**config.mk**
```make
export PLATFORM = ihp-sg13g2
export DESIGN_NAME = rcu_clk_seq
export DESIGN_NICKNAME = d
export VERILOG_FILES = /design/src/rtl/rcu_clk_seq.sv
export SDC_FILE = /design/constraint.sdc
export NUM_CORES = 1
export LEC_CHECK = 0
export BUFFER_PORTS_ARGS = -buffer_cell sg13g2_buf_2
export CELL_PAD_IN_SITES_DETAIL_PLACEMENT = 0
export CELL_PAD_IN_SITES_GLOBAL_PLACEMENT = 1
export CORE_UTILIZATION = 30
export CTS_BUF_LIST = sg13g2_buf_4
export DETAILED_ROUTE_END_ITERATION = 16
export GPL_TIMING_DRIVEN = 0
export PLACE_DENSITY_LB_ADDON = 0.1
export SETUP_SLACK_MARGIN = 0.15
export SLEW_MARGIN = 0
export SYNTH_ARGS = -nofsm -noshare
export SYNTH_HDL_FRONTEND = slang
export SYNTH_SLANG_ARGS = --single-unit
export TNS_END_PERCENT = 5
```
**constraint.sdc**
```tcl
create_clock -name clk_i -period 3.8 [get_ports clk_i]
set_clock_uncertainty 0.1 [all_clocks]
set_input_delay 0 -clock clk_i [delete_from_list [all_inputs] [get_ports clk_i]]
set_output_delay 0 -clock clk_i [all_outputs]
set_load 0.005 [all_outputs]
```
**src/rtl/rcu_clk_seq.sv**
```systemverilog
// PLL clock-switch sequencer: bypass, reprogram, wait for stable lock (with timeout), re-enable.
// Also drops back to bypass when lock is lost while running on the PLL.
module rcu_clk_seq #(
  parameter int CFG_WIDTH     = 3,
  parameter int RST_CFG       = 0,
  parameter int TO_WIDTH      = 16,
  parameter int SWITCH_CYCLES = 8,
  parameter int SETTLE_CYCLES = 16,
  parameter int LOCK_STABLE   = 4
) (
  input  logic                 clk_i,
  input  logic                 rst_i,
  input  logic                 cfg_valid_i,
  output logic                 cfg_ready_o,
  input  logic [CFG_WIDTH-1:0] cfg_i,
  input  logic [TO_WIDTH-1:0]  timeout_i,
  input  logic                 pll_lock_i,
  output logic [CFG_WIDTH-1:0] clk_cfg_o,
  output logic                 pll_en_o,
  output logic                 busy_o,
  output logic                 done_o,
  output logic [1:0]           err_o,
  input  logic                 err_clr_i
);

  localparam int CNT_MAX = (SWITCH_CYCLES > SETTLE_CYCLES) ? SWITCH_CYCLES : SETTLE_CYCLES;
  localparam int CNT_W   = $clog2(CNT_MAX + 1);
  localparam int STB_W   = $clog2(LOCK_STABLE + 1);

  localparam logic [CNT_W-1:0]     SWITCH_LAST = CNT_W'(SWITCH_CYCLES - 1);
  localparam logic [CNT_W-1:0]     SETTLE_LAST = CNT_W'(SETTLE_CYCLES - 1);
  localparam logic [STB_W-1:0]     STB_LAST    = STB_W'(LOCK_STABLE - 1);
  localparam logic [CFG_WIDTH-1:0] CFG_RST     = CFG_WIDTH'(RST_CFG);

  typedef enum logic [2:0] {
    ST_IDLE      = 3'd0,
    ST_BYPASS    = 3'd1,
    ST_PROGRAM   = 3'd2,
    ST_LOCK_WAIT = 3'd3,
    ST_ENABLE    = 3'd4
  } state_e;

  state_e               state_q;
  logic [1:0]           sync_q;
  logic [CNT_W-1:0]     cnt_q;
  logic [STB_W-1:0]     stb_q;
  logic [TO_WIDTH-1:0]  to_cnt_q;
  logic [TO_WIDTH-1:0]  to_lat_q;
  logic [CFG_WIDTH-1:0] cfg_lat_q;
  logic [CFG_WIDTH-1:0] clk_cfg_q;
  logic                 pll_en_q;
  logic                 ready_q;
  logic                 busy_q;
  logic                 done_q;
  logic [1:0]           err_q;
  logic [1:0]           err_d;

  logic                 lock_s;
  logic [TO_WIDTH-1:0]  to_inc_s;
  logic                 to_hit_s;
  logic                 stable_hit_s;
  logic [1:0]           err_set_s;

  assign lock_s      = sync_q[1];
  assign cfg_ready_o = ready_q;
  assign clk_cfg_o   = clk_cfg_q;
  assign pll_en_o    = pll_en_q;
  assign busy_o      = busy_q;
  assign done_o      = done_q;
  assign err_o       = err_q;

  // Two-flop synchroniser for the asynchronous PLL lock
  always_ff @(posedge clk_i) begin
    if (rst_i) begin
      sync_q <= 2'b00;
    end else begin
      sync_q <= {sync_q[0], pll_lock_i};
    end
  end

  // Lock/timeout decisions and sticky error next-state (set beats clear)
  always_comb begin
    to_inc_s     = (to_cnt_q == {TO_WIDTH{1'b1}}) ? to_cnt_q : to_cnt_q + TO_WIDTH'(1);
    to_hit_s     = (to_lat_q != {TO_WIDTH{1'b0}}) && (to_inc_s == to_lat_q);
    stable_hit_s = lock_s && (stb_q == STB_LAST);
    err_set_s[0] = (state_q == ST_LOCK_WAIT) && to_hit_s && !stable_hit_s;
    err_set_s[1] = (state_q == ST_IDLE) && pll_en_q && !lock_s;
    err_d        = (err_q & ~{2{err_clr_i}}) | err_set_s;
  end

  // Sequencer FSM with registered outputs
  always_ff @(posedge clk_i) begin
    if (rst_i) begin
      state_q   <= ST_IDLE;
      cnt_q     <= {CNT_W{1'b0}};
      stb_q     <= {STB_W{1'b0}};
      to_cnt_q  <= {TO_WIDTH{1'b0}};
      to_lat_q  <= {TO_WIDTH{1'b0}};
      cfg_lat_q <= CFG_RST;
      clk_cfg_q <= CFG_RST;
      pll_en_q  <= 1'b0;
      ready_q   <= 1'b1;
      busy_q    <= 1'b0;
      done_q    <= 1'b0;
      err_q     <= 2'b00;
    end else begin
      err_q  <= err_d;
      done_q <= 1'b0;
      case (state_q)
        ST_IDLE: begin
          if (cfg_valid_i && ready_q) begin
            cfg_lat_q <= cfg_i;
            to_lat_q  <= timeout_i;
            cnt_q     <= {CNT_W{1'b0}};
            ready_q   <= 1'b0;
            busy_q    <= 1'b1;
            pll_en_q  <= 1'b0;
            state_q   <= ST_BYPASS;
          end else if (pll_en_q && !lock_s) begin
            pll_en_q <= 1'b0;
          end
        end
        ST_BYPASS: begin
          if (cnt_q == SWITCH_LAST) begin
            cnt_q     <= {CNT_W{1'b0}};
            clk_cfg_q <= cfg_lat_q;
            state_q   <= ST_PROGRAM;
          end else begin
            cnt_q <= cnt_q + CNT_W'(1);
          end
        end
        ST_PROGRAM: begin
          if (cnt_q == SETTLE_LAST) begin
            cnt_q    <= {CNT_W{1'b0}};
            stb_q    <= {STB_W{1'b0}};
            to_cnt_q <= {TO_WIDTH{1'b0}};
            state_q  <= ST_LOCK_WAIT;
          end else begin
            cnt_q <= cnt_q + CNT_W'(1);
          end
        end
        ST_LOCK_WAIT: begin
          to_cnt_q <= to_inc_s;
          stb_q    <= lock_s ? stb_q + STB_W'(1) : {STB_W{1'b0}};
          // A lock that becomes stable on the timeout cycle still counts as success
          if (stable_hit_s) begin
            pll_en_q <= 1'b1;
            done_q   <= 1'b1;
            state_q  <= ST_ENABLE;
          end else if (to_hit_s) begin
            done_q  <= 1'b1;
            state_q <= ST_ENABLE;
          end
        end
        // Completion cycle for both outcomes: done is visible here, ready returns next
        ST_ENABLE: begin
          ready_q <= 1'b1;
          busy_q  <= 1'b0;
          state_q <= ST_IDLE;
        end
        default: begin
          state_q <= ST_IDLE;
        end
      endcase
    end
  end

endmodule

```
* After elaboration in Yosys (flattened, before gate mapping)
Cells that the tools add are included.
** Operators by class
- Bitwise operators :: 4
- Multiplexer cells :: 26
- Add/subtract/negate cells :: 3
- Equality and inequality tests :: 15
- Reduce and logical (&&, ||, !) cells :: 24
** Operators with widths (number)
- two-way mux 16 bit :: 2
- one-hot mux 16 bit (2 select lines) :: 1
- two-way mux 3 bit :: 7
- adder 16 x 1 -> 16 bit (second input constant) :: 1
- == test 16 bit :: 1
- == test 16 bit (second input constant) :: 1
- nonzero test 16 bit :: 1
- two-way mux 5 bit :: 3
- one-hot mux 5 bit (3 select lines) :: 1
- one-hot mux 3 bit (4 select lines) :: 1
- AND reduction 2 bit :: 5
- == test 3 x 2 -> 1 bit (second input constant) :: 3
- logical AND 1 bit :: 8
- two-way mux 1 bit :: 7
- inequality test 2 bit (second input constant) :: 3
- one-hot mux 1 bit (2 select lines) :: 3
- one-hot mux 3 bit (2 select lines) :: 1
- nonzero test 2 bit :: 3
- adder 5 x 1 -> 5 bit (second input constant) :: 1
- == test 5 x 3 -> 1 bit (second input constant) :: 1
- == test 5 x 4 -> 1 bit (second input constant) :: 1
- AND reduction 4 bit :: 1
- adder 3 x 1 -> 3 bit (second input constant) :: 1
- == test 3 x 1 -> 1 bit (second input constant) :: 1
- other kinds (13) :: 14
** Word-level totals
- Output and inout bits :: 9
- Bits in registers :: 57
- Logic and storage cells :: 85
- Bits of input ports :: 24

* Logic depth before layout (Yosys ltp)
Gate-level depths: netlist of the first run.
- Depth after elaboration :: 7
- Depth in mapped cells :: 10
- Mapped depth without buffers :: 7

* Worst setup path before layout of the first run
Ideal clock, no wire load.
- Path kind :: register to register
- Start point :: reg to_cnt_q[1]
- End point :: reg done_q, in the netlist done_o
- Required time :: 3.582 ns
- Stages on the path, launching flop included :: 11
- Data arrival time :: 1.476 ns
- Setup slack :: 2.106 ns
- Library setup time :: 0.118 ns
- Buffers on the path :: 3
- Clock period less this slack :: 1.694 ns
- Cells stage by stage :: dfrbpq_1 -> buf_4 -> nand3_1 -> buf_2 -> buf_4 -> nor4_2 -> mux2_1 -> a22oi_1 -> nand3_1 -> nor4_1 -> a21o_1
** On the way
- Longest elaborated chain between the ends :: 6
- Elaborated cells between the ends (all ways) :: 7
- Those cells by class :: 1 x add/sub; 2 x eq/ne; 3 x mux; 1 x reduce/logical
** RTL lines
- start: declaration :: RTL line 47 : logic [TO_WIDTH-1:0] to_cnt_q;
- start signal: assignment :: RTL line 97 : to_cnt_q <= {TO_WIDTH{1'b0}};
- start signal: assignment :: RTL line 136 : to_cnt_q <= {TO_WIDTH{1'b0}};
- start signal: assignment :: RTL line 143 : to_cnt_q <= to_inc_s;
- adder 16 x 1 -> 16 bit / == test 16 bit (equally long branches) :: RTL line 83 : to_inc_s = (to_cnt_q == {TO_WIDTH{1'b1}}) ? to_cnt_q : to_cnt_q + TO_WIDTH'(1);
- two-way mux 16 bit * :: RTL line 83
- == test 16 bit * :: RTL line 84 : to_hit_s = (to_lat_q != {TO_WIDTH{1'b0}}) && (to_inc_s == to_lat_q);
- logical AND 1 bit * :: RTL line 84
- two-way mux 1 bit * :: RTL line 150 : end else if (to_hit_s) begin
- two-way mux 1 bit * :: RTL line 146 : if (stable_hit_s) begin
- end signal: assignment :: RTL line 104 : done_q <= 1'b0;
- end signal: assignment :: RTL line 148 : done_q <= 1'b1;
- end signal: assignment :: RTL line 151 : done_q <= 1'b1;
- end: declaration :: RTL line 54 : logic done_q;
Every way passes the cells marked *; elsewhere a longest branch is shown, timed or not.
A chain may end at the register's enable or synchronous reset.

* Worst setup path after layout of the first run
Same ends and word-level chain as after synthesis.

==> flow_metrics.tcl, run 1 <==
set metrics [dict create \
    outcome "complete, but fails checks" \
    violations "fanout limit" \
    dp.cells 574 \
    cp_max_fo 8 \
    syn_inst 464 \
    yosys_warnings 1 \
    power_leakage_nw 839 \
    ff2ff_setup_slack_ns 1.50 \
    p_int_mw 1.10 \
    hold_violations 0 \
    min_to "sync_q[0]$_SDFF_PP0_" \
    cts_tree "built" \
    clockBufferDepth 2 \
    drv_cap 0 \
    num_rows 38 \
    power_frac_clock_pct 23.3 \
    postCtsResizedCells 0 \
    grt_max_degree 17 \
    synth.area.top_cells "dfrbpq_1, nand2_1, a21oi_1, o21ai_1, nor2_1" \
    cts.clk_slew.worst_paths_ns 0.04 \
    syn_area_um2 6620 \
    antenna_left 0 \
    hold-worst-slack_ns 0.135 \
    root_buffer "buf_4" \
    use_metal2_pct 15.5 \
    nWellTaps 0 \
    io_pins 33 \
    synthDistinctLibCells 34 \
    vias 3510 \
    hold_depth 3 \
    syn_avg_cell_area_um2 14.3 \
    critPathKind "flip-flop to flip-flop" \
    diodes 0 \
    grt_use_metal4_pct 0 \
    yosys-top-cells-count "nand2_1, dfrbpq_1, a21oi_1" \
    rr_worst_depth 11 \
    cts_setup_buffers 0 \
    cp-end-kind "flip-flop" \
    ys_ff_latch 57 \
    powerDensity_nw_per_um2 172 \
    yosysMostFrequentCell "nand2_1" \
    finalWeightedCongestion 0.481 \
    globalRouteOverflowTotal 0 \
    drcViolationCount 0 \
    cts_hold_buffers 24 \
    wl_per_cell_um 24.4 \
    regToRegStartpoint "to_cnt_q[1]$_SDFFE_PP0P_" \
    hp-start "pll_lock_i" \
    start_util_pct 31.2 \
    cp.arrival_ns 2.37 \
    clk_latency_ns 0.30 \
    crit_slowest_cell "nor3_2" \
    synth_flop_cell "dfrbpq_1" \
    fin_crit_sh_pct 60.5 \
    grt_use_metal3_pct 10.5 \
    finalNetCount 641 \
    rsz0062_at_grt "false" \
    maxSlewHeadroom_pct 73.0 \
    dp_hpwl_um 12000 \
    final_util_pct 38.4 \
    dieArea_um2 33700 \
    setup_ws_ns 1.50 \
    comb_power_share_pct 14.5 \
    power.share.switching_pct 21.2 \
    coreArea_um2 21200 \
    area_growth_pct 23.1 \
    grt_pass1_vias 3586 \
    synth_top_area_share_pct 42.2 \
    cpPeakStageDelay_ns 0.28 \
    io_buffers 31 \
    grt_pass1_wl_um 23600 \
    drive_gt1_share_pct 11.1 \
    htreeDepth 4 \
    power.switching_mw 0.298 \
    yosysTopAreaCell "dfrbpq_1" \
    initialDrtViolationCount 152 \
    antenna_found_initial 0 \
    synth-seq-area-share_pct 42.2 \
    max_freq_mhz 435 \
    dp_slack_ns 1.48 \
    drv_fanout 1 \
    die_w_um 183 \
    cts_sinks 57 \
    power_frac_seq_pct 62.2 \
    tns_ns 0 \
    wirelength_um 15200 \
    crit_chain "buf_4, buf_1, nand3_1, buf_2, nor3_2, and2_1, buf_4, buf_1, a221oi_1, nor4_1, a21o_1" \
    start_kind "flip-flop" \
    worst_pin_slew_ns 0.676 \
    cts_buffers 17 \
    die_h_um 183 \
    slew_violations 0 \
    first_pass_iters 4 \
    period_needed_ns 2.30 \
    ir_drop_v 0.00533 \
    total_power_mw 1.40 \
    reg2reg_to "done_o$_SDFF_PP0_" \
    fin_area_um2 8150 \
    cp.required_ns 3.87 \
    layout.cells.non_filler 622 \
    grt_usage_pct 6.36 \
    setup_violations 0 \
    hold_path_class "input pin to flip-flop" \
    place_area_um2 7470 \
    vias_per_cell 5.64 \
    grt-busiest-layer "Metal2" \
]
==> registers in the layout, indices dropped and copies added, names as in the netlist, 3 cells and up <==
| name | flops |
|---|---|
| to_cnt_q | 16 |
| to_lat_q | 16 |
| cnt_q | 5 |
| cfg_lat_q | 3 |
| clk_cfg_o | 3 |
| state_q | 3 |
| stb_q | 3 |
==> layout make-up <==
cell class                      count  area, um2
Multi-Input combinational cell    342       3290
Timing Repair Buffer               78        840
Clock buffer                       17        247
Fill cell                        1415      13100
Inverter                           27        147
Tie cell                           57        414
Clock inverter                      7       38.1
Buffer                             37        379
Sequential cell                    57       2790
==> power groups by stage <==
stage / clock [mW] / combinational (mW) / sequential (mW)
after floorplan: 0 / 0.127 / 0.875
after global placement: 0 / 0.178 / 0.882
after detailed placement: 0 / 0.189 / 0.883
after global routing: 0.373 / 0.231 / 0.875
final: 0.327 / 0.204 / 0.872
after CTS: 0.345 / 0.206 / 0.873
==> metal layers <==
metal | vias to the layer above | wire length, um
Metal5 | - | 0
Metal4 | 0 | 388
Metal3 | 56 | 6940
Metal2 | 1559 | 7870
Metal1 | 1895 | -
==> worst max-delay path: cells and delay by family, from the launching register on <==
family / cells / cell delay [ns]
AO/OA/AOI/OAI: 2 / 0.39
buffers and inverters: 5 / 0.69
AND/OR/NAND/NOR: 4 / 0.82
flip-flops: 1 / 0.18
==> cells by family (layout without fill, tap and decap cells) <==
kind of cell | count (synthesis) | in the layout | synth area share (%)
and+or+nand+nor | 197 | 197 | 26.2
AOI/OAI and AO/OA | 126 | 126 | 18.9
buffers and inverters | 64 | 166 | 7.95
DFF | 57 | 57 | 42.2
xor gates and xnor gates | 11 | 11 | 2.41
muxes | 8 | 8 | 2.19
other | 1 | 57 | 0.110
==> worst max-delay path by stage <==
stage                             start           endpoint  depth (start not counted)
2_1_floorplan  to_cnt_q[1]$_SDFFE_PP0P_  done_o$_SDFF_PP0_                         10
3_3_place_gp   to_cnt_q[1]$_SDFFE_PP0P_  done_o$_SDFF_PP0_                         10
3_5_place_dp   to_cnt_q[1]$_SDFFE_PP0P_  done_o$_SDFF_PP0_                         11
4_1_cts        to_cnt_q[1]$_SDFFE_PP0P_  done_o$_SDFF_PP0_                         11
5_1_grt        to_cnt_q[1]$_SDFFE_PP0P_  done_o$_SDFF_PP0_                         11
6_report       to_cnt_q[1]$_SDFFE_PP0P_  done_o$_SDFF_PP0_                         11
==> cells in the final DEF, fill, tap and decap left out, types with 11 or more instances in the layout <==
| cell | instances |
|---|---|
| buf_1 | 46 |
| inv_1 | 34 |
| nand2_1 | 71 |
| nor3_1 | 12 |
| a21oi_1 | 54 |
| o21ai_1 | 42 |
| dlygate4sd3_1 | 24 |
| a22oi_1 | 11 |
| tiehi | 57 |
| nand2b_1 | 12 |
| nand3_1 | 15 |
| nor2_1 | 31 |
| buf_4 | 22 |
| dfrbpq_1 | 57 |
| buf_2 | 36 |
Note: power is estimated with default switching activity, not from simulation.
==> run 2, diff against run 1 <==
==> constraint.sdc (replaced) <==
create_clock -name clk_i -period 2.1 [get_ports clk_i]
set_clock_uncertainty 0.1 [all_clocks]
set_input_delay 0 -clock clk_i [delete_from_list [all_inputs] [get_ports clk_i]]
set_output_delay 0 -clock clk_i [all_outputs]
set_load 0.005 [all_outputs]
==> run 2 against run 1 <==
Net effect: the flow still finishes with violations (fanout limit); via count grew 5.1%; non-clock buffer count grew 35; total power grew 83%; core utilization grew 2.0 points; register-to-register slack lost 1.4 ns; combinational power grew 93%; worst setup slack lost 1.4 ns; worst hold slack lost 0.0050 ns; clock-buffer cell count is the same; critical path depth grew 2.
==> flow_metrics.tcl, run 2 (same netlist as run 1, synthesis figures left out) <==
set metrics [dict create \
    drv_fanout 1 \
    p_int_mw 2.01 \
    finalNetCount 676 \
    cp-startpoint "to_cnt_q[1]$_SDFFE_PP0P_" \
    hold_path_class "input pin to flip-flop" \
    cts_tree "built" \
    outcome "complete, but fails checks" \
    antenna_left 0 \
    wirelength_um 15800 \
    clk_latency_ns 0.30 \
    multi_input_area_um2 3330 \
    slew_violations 0 \
    io_pins 33 \
    power_leakage_nw 815 \
    max_freq_mhz 510 \
    fin_crit_sh_pct 93.3 \
    num_rows 38 \
    power.switching_mw 0.552 \
    cp.arrival_ns 2.03 \
    hp-start "pll_lock_i" \
    cp.required_ns 2.17 \
    power_frac_seq_pct 61.5 \
    seqCellArea_um2 2800 \
    powerDensity_nw_per_um2 299 \
    grt_max_degree 17 \
    setup_ws_ns 0.141 \
    grt_usage_pct 6.50 \
    finalWeightedCongestion 0.481 \
    maxSlewHeadroom_pct 85.7 \
    drv_cap 0 \
    grt_pass1_vias 3656 \
    final_util_pct 40.4 \
    area_growth_pct 29.6 \
    layout_commonest_cell "nand2_1" \
    start_kind "flip-flop" \
    root_buffer "buf_4" \
    vias 3688 \
    power.share.switching_pct 21.5 \
    rsz0062_at_grt "true" \
    nWellTaps 0 \
    critPathKind "flip-flop to flip-flop" \
    hold_violations 0 \
    antenna_found_initial 0 \
    wl_per_cell_um 24.1 \
    cp-end-kind "flip-flop" \
    start_util_pct 31.2 \
    ir_drop_v 0.0101 \
    die_w_um 183 \
    grt_pass1_wl_um 24000 \
    clockBufferDepth 2 \
    cts_buffers 17 \
    cts.clk_slew.worst_paths_ns 0.04 \
    tns_ns 0 \
    htreeDepth 4 \
    globalRouteOverflowTotal 0 \
    diodes 0 \
    dp_hpwl_um 12000 \
    layout_common_cells "nand2_1, buf_1, tiehi" \
    worst_pin_slew_ns 0.359 \
    vias_per_cell 5.61 \
    dieArea_um2 33700 \
    regToRegStartpoint "to_cnt_q[1]$_SDFFE_PP0P_" \
    initialDrtViolationCount 157 \
    io_buffers 31 \
    first_pass_iters 4 \
    reg.largest.list "to_cnt_q: 16 flops, to_lat_q: 16 flops, cnt_q: 5 flops" \
    dp_slack_ns -0.217 \
    violations "fanout limit" \
    die_h_um 183 \
    cp_max_fo 8 \
    power_frac_clock_pct 23.1 \
    comb_power_share_pct 15.3 \
    setup_violations 0 \
    drcViolationCount 0 \
    coreArea_um2 21200 \
    cts_sinks 57 \
    fillers 1418 \
    drive_gt1_share_pct 14.2 \
    period_needed_ns 1.96 \
]
==> run 2: timing repair <==
action | in CTS | in global routing
hold buffers | 24 | 0
setup endpoints to repair | 10 | 16
hold endpoints to repair | 25 | 0
resized for setup | 9 | 19
pin swaps | 10 | 16
setup buffers | 19 | 16
==> run 2: per-layer routing <==
layer	vias to the layer above	GRT usage (%)	wire length (um)
Metal1	1966	-	-
Metal2	1661	15.8	8330
Metal3	59	10.7	7120
Metal4	2	0	346
Metal5	-	0	24
==> run 2: power groups by stage <==
stage          registers (mW)  clock network (mW)  logic [mW]
6_report                 1.58               0.594       0.394
3_3_place_gp             1.60                   0       0.321
3_5_place_dp             1.60                   0       0.342
2_1_floorplan            1.58                   0       0.231
4_1_cts                  1.58               0.624       0.387
5_1_grt                  1.58               0.675       0.444
==> run 2: final cells by class <==
cell class / instances / share of cell area [%]
multi-input cells: 342 / 38.9
flip-flops and latches: 57 / 32.6
repair buffers: 113 / 14.0
tie cells: 57 / 4.82
plain buffers: 37 / 4.63
clock buffers: 17 / 2.88
inverters: 27 / 1.71
clock inverters: 7 / 0.444
==> run 2: critical path, cell delays in order (launching register included) <==
cell	delay, ns
dfrbpq_1	0.19
buf_8	0.08
buf_8	0.06
nand3_1	0.08
buf_2	0.11
buf_1	0.08
nor3_2	0.12
buf_2	0.14
buf_1	0.09
nand2_2	0.13
a22oi_1	0.14
o21ai_1	0.19
nor4_2	0.18
a21o_1	0.16
==> run 2: final timing paths <==
path,endpoint,slack [ns],cells after the start
worst max register to register,done_o$_SDFF_PP0_,0.14,13
worst min register to register,sync_q[1]$_SDFF_PP0_,0.16,1
worst max-delay path,done_o$_SDFF_PP0_,0.14,13
worst min-delay path,sync_q[0]$_SDFF_PP0_,0.13,3
==> run 2: through the flow <==
step,area (um2),cells,total power [mW],hold slack [ns]
after floorplan,7020,520,1.81,-0.00987
after global placement,7300,551,1.92,0.0575
after detailed placement,7470,574,1.94,0.0574
after CTS,8340,641,2.59,0.111
after global routing,8570,657,2.70,0.0900
final,8570,657,2.57,0.130
==> run 3, diff against run 2 <==
==> constraint.sdc (replaced) <==
create_clock -name clk_i -period 2.1 [get_ports clk_i]
set_clock_uncertainty 0.1 [all_clocks]
set_input_delay 0.42 -clock clk_i [delete_from_list [all_inputs] [get_ports clk_i]]
set_output_delay 0.42 -clock clk_i [all_outputs]
set_load 0.005 [all_outputs]
==> run 3 against run 2 <==
Net effect: the run still ends with fanout limit unresolved; design area decreased by 4.6%; global-route usage is essentially flat; worst hold slack improved by 0.029 ns; via count shrank 3.4%; register-to-register slack is essentially flat; fmax is 0.34% higher; critical path depth fell by 1; wire length shrank 1.1%; worst setup slack gained 0.0067 ns; critical path type unchanged; critical endpoint unchanged; highest routed layer is now Metal4.
==> flow_metrics.tcl, run 3 (same netlist as run 1, synthesis figures left out) <==
set metrics [dict create \
    nWellTaps 0 \
    power.switching_mw 0.547 \
    cp.required_ns 2.17 \
    power.share.switching_pct 21.5 \
    total_power_mw 2.54 \
    cts_sinks 57 \
    cts_hold_buffers 0 \
    grt_pass1_wl_um 23700 \
    dieArea_um2 33700 \
    drv_cap 0 \
    antenna_left 0 \
    die_w_um 183 \
    worst_pin_slew_ns 0.356 \
    dp.cells 574 \
    cts_tree "built" \
    cts_buffers 17 \
    reg.largest.list "to_cnt_q: 16 flops, to_lat_q: 16 flops, cnt_q: 5 flops" \
    wirelength_um 15600 \
    outcome "complete, but fails checks" \
    antenna_found_initial 0 \
    vias 3563 \
    clockBufferDepth 2 \
    start_util_pct 31.2 \
    ir_drop_v 0.0102 \
    htreeDepth 4 \
    tns_ns 0 \
    layout_commonest_cell "nand2_1" \
    p_int_mw 1.99 \
    grt_max_degree 17 \
    cp.arrival_ns 2.02 \
    crit_chain "buf_8, nand4_1, buf_4, buf_16, nor3_2, buf_2, buf_1, nand2_2, a22oi_1, o21ai_1, nor4_2, a21o_1" \
    rsz0062_at_grt "true" \
    cp-end-kind "flip-flop" \
    drcViolationCount 0 \
    io_pins 33 \
    crit_slowest_cell "dfrbpq_2" \
    globalRouteOverflowTotal 0 \
    root_buffer "buf_4" \
    power_frac_clock_pct 23.4 \
    setup_violations 0 \
    comb_power_share_pct 14.4 \
    fin_crit_sh_pct 93.0 \
    dp_slack_ns -0.217 \
    slew_violations 0 \
    maxSlewHeadroom_pct 85.8 \
    power_frac_seq_pct 62.2 \
    finalNetCount 652 \
    vias_per_cell 5.63 \
    grt_usage_pct 6.46 \
    power_leakage_nw 830 \
    first_pass_iters 4 \
    area_growth_pct 23.7 \
    layout_common_cells "nand2_1, buf_1, tiehi" \
    cpPeakStageDelay_ns 0.19 \
    drive_gt1_share_pct 14.7 \
    num_rows 38 \
    grt_pass1_vias 3548 \
    powerDensity_nw_per_um2 310 \
    max_freq_mhz 512 \
    start_kind "flip-flop" \
    cp_max_fo 8 \
    diodes 0 \
    hold_path_class "flip-flop to flip-flop" \
    cts.clk_slew.worst_paths_ns 0.04 \
    clk_latency_ns 0.30 \
    fillers 1450 \
    dp_hpwl_um 12000 \
    hold_violations 0 \
    period_needed_ns 1.95 \
    violations "fanout limit" \
    io_buffers 31 \
    critPathKind "flip-flop to flip-flop" \
    initialDrtViolationCount 186 \
    layout.cells.non_filler 633 \
    die_h_um 183 \
    setup_ws_ns 0.147 \
    coreArea_um2 21200 \
    drv_fanout 1 \
    finalWeightedCongestion 0.481 \
    wl_per_cell_um 24.7 \
]
[run 3: through the flow]
stage          util (%)  instance area, um2  hold WS (ns)
2_1_floorplan         -                7020         0.146
3_3_place_gp       34.4                7300         0.151
3_5_place_dp       35.2                7470         0.154
4_1_cts            37.4                7950         0.157
5_1_grt            38.5                8180         0.122
6_report           38.5                8180         0.159
[run 3: power by group through the flow]
stage,Clock [mW],Combinational (mW),Sequential (mW)
5_1_grt,0.676,0.414,1.58
3_5_place_dp,0,0.342,1.60
2_1_floorplan,0,0.231,1.58
3_3_place_gp,0,0.321,1.60
6_report,0.592,0.366,1.58
4_1_cts,0.624,0.358,1.58
[run 3: repair_timing]
| action | 4_1_cts | 5_1_grt |
|---|---|---|
| pin swaps | 10 | 16 |
| hold endpoints to repair | 0 | 0 |
| gates resized for setup | 9 | 19 |
| endpoints found under the setup margin | 10 | 16 |
| setup buffers | 19 | 16 |
[run 3: final cells by class]
cell class | count | area (um2) | share of cell area (%)
Clock buffer | 17 | 247 | 3.02
Tie cell | 57 | 414 | 5.06
Clock inverter | 7 | 38.1 | 0.466
Inverter | 27 | 147 | 1.80
Timing Repair Buffer | 89 | 811 | 9.91
Multi-Input combinational cell | 342 | 3330 | 40.7
Buffer | 37 | 397 | 4.86
Sequential cell | 57 | 2800 | 34.2
[run 3: metal layers]
metal   routed length (um)  global-route usage (%)  vias to the layer above
Metal1                   -                       -                     1915
Metal2                8140                    15.6                     1593
Metal3                7140                    10.7                       55
Metal4                 366                       0                        0
Metal5                   0                       0                        -
[run 3: worst max-delay path, delay by kind of cell (launching register included)]
family | cells | cell delay, ns
AO/OA/AOI/OAI | 3 | 0.48
buffers and inverters | 5 | 0.50
flip-flops | 1 | 0.19
AND/OR/NAND/NOR | 4 | 0.57
[run 3: path summary, 6_finish.rpt]
| check | startpoint | to | slack [ns] | depth (start not counted) |
|---|---|---|---|---|
| setup / recovery | to_cnt_q[3]$_SDFFE_PP0P_ | done_o$_SDFF_PP0_ | 0.15 | 12 |
| hold reg to reg | sync_q[0]$_SDFF_PP0_ | sync_q[1]$_SDFF_PP0_ | 0.16 | 1 |
| setup reg to reg | to_cnt_q[3]$_SDFFE_PP0P_ | done_o$_SDFF_PP0_ | 0.15 | 12 |
| hold / removal | sync_q[0]$_SDFF_PP0_ | sync_q[1]$_SDFF_PP0_ | 0.16 | 1 |
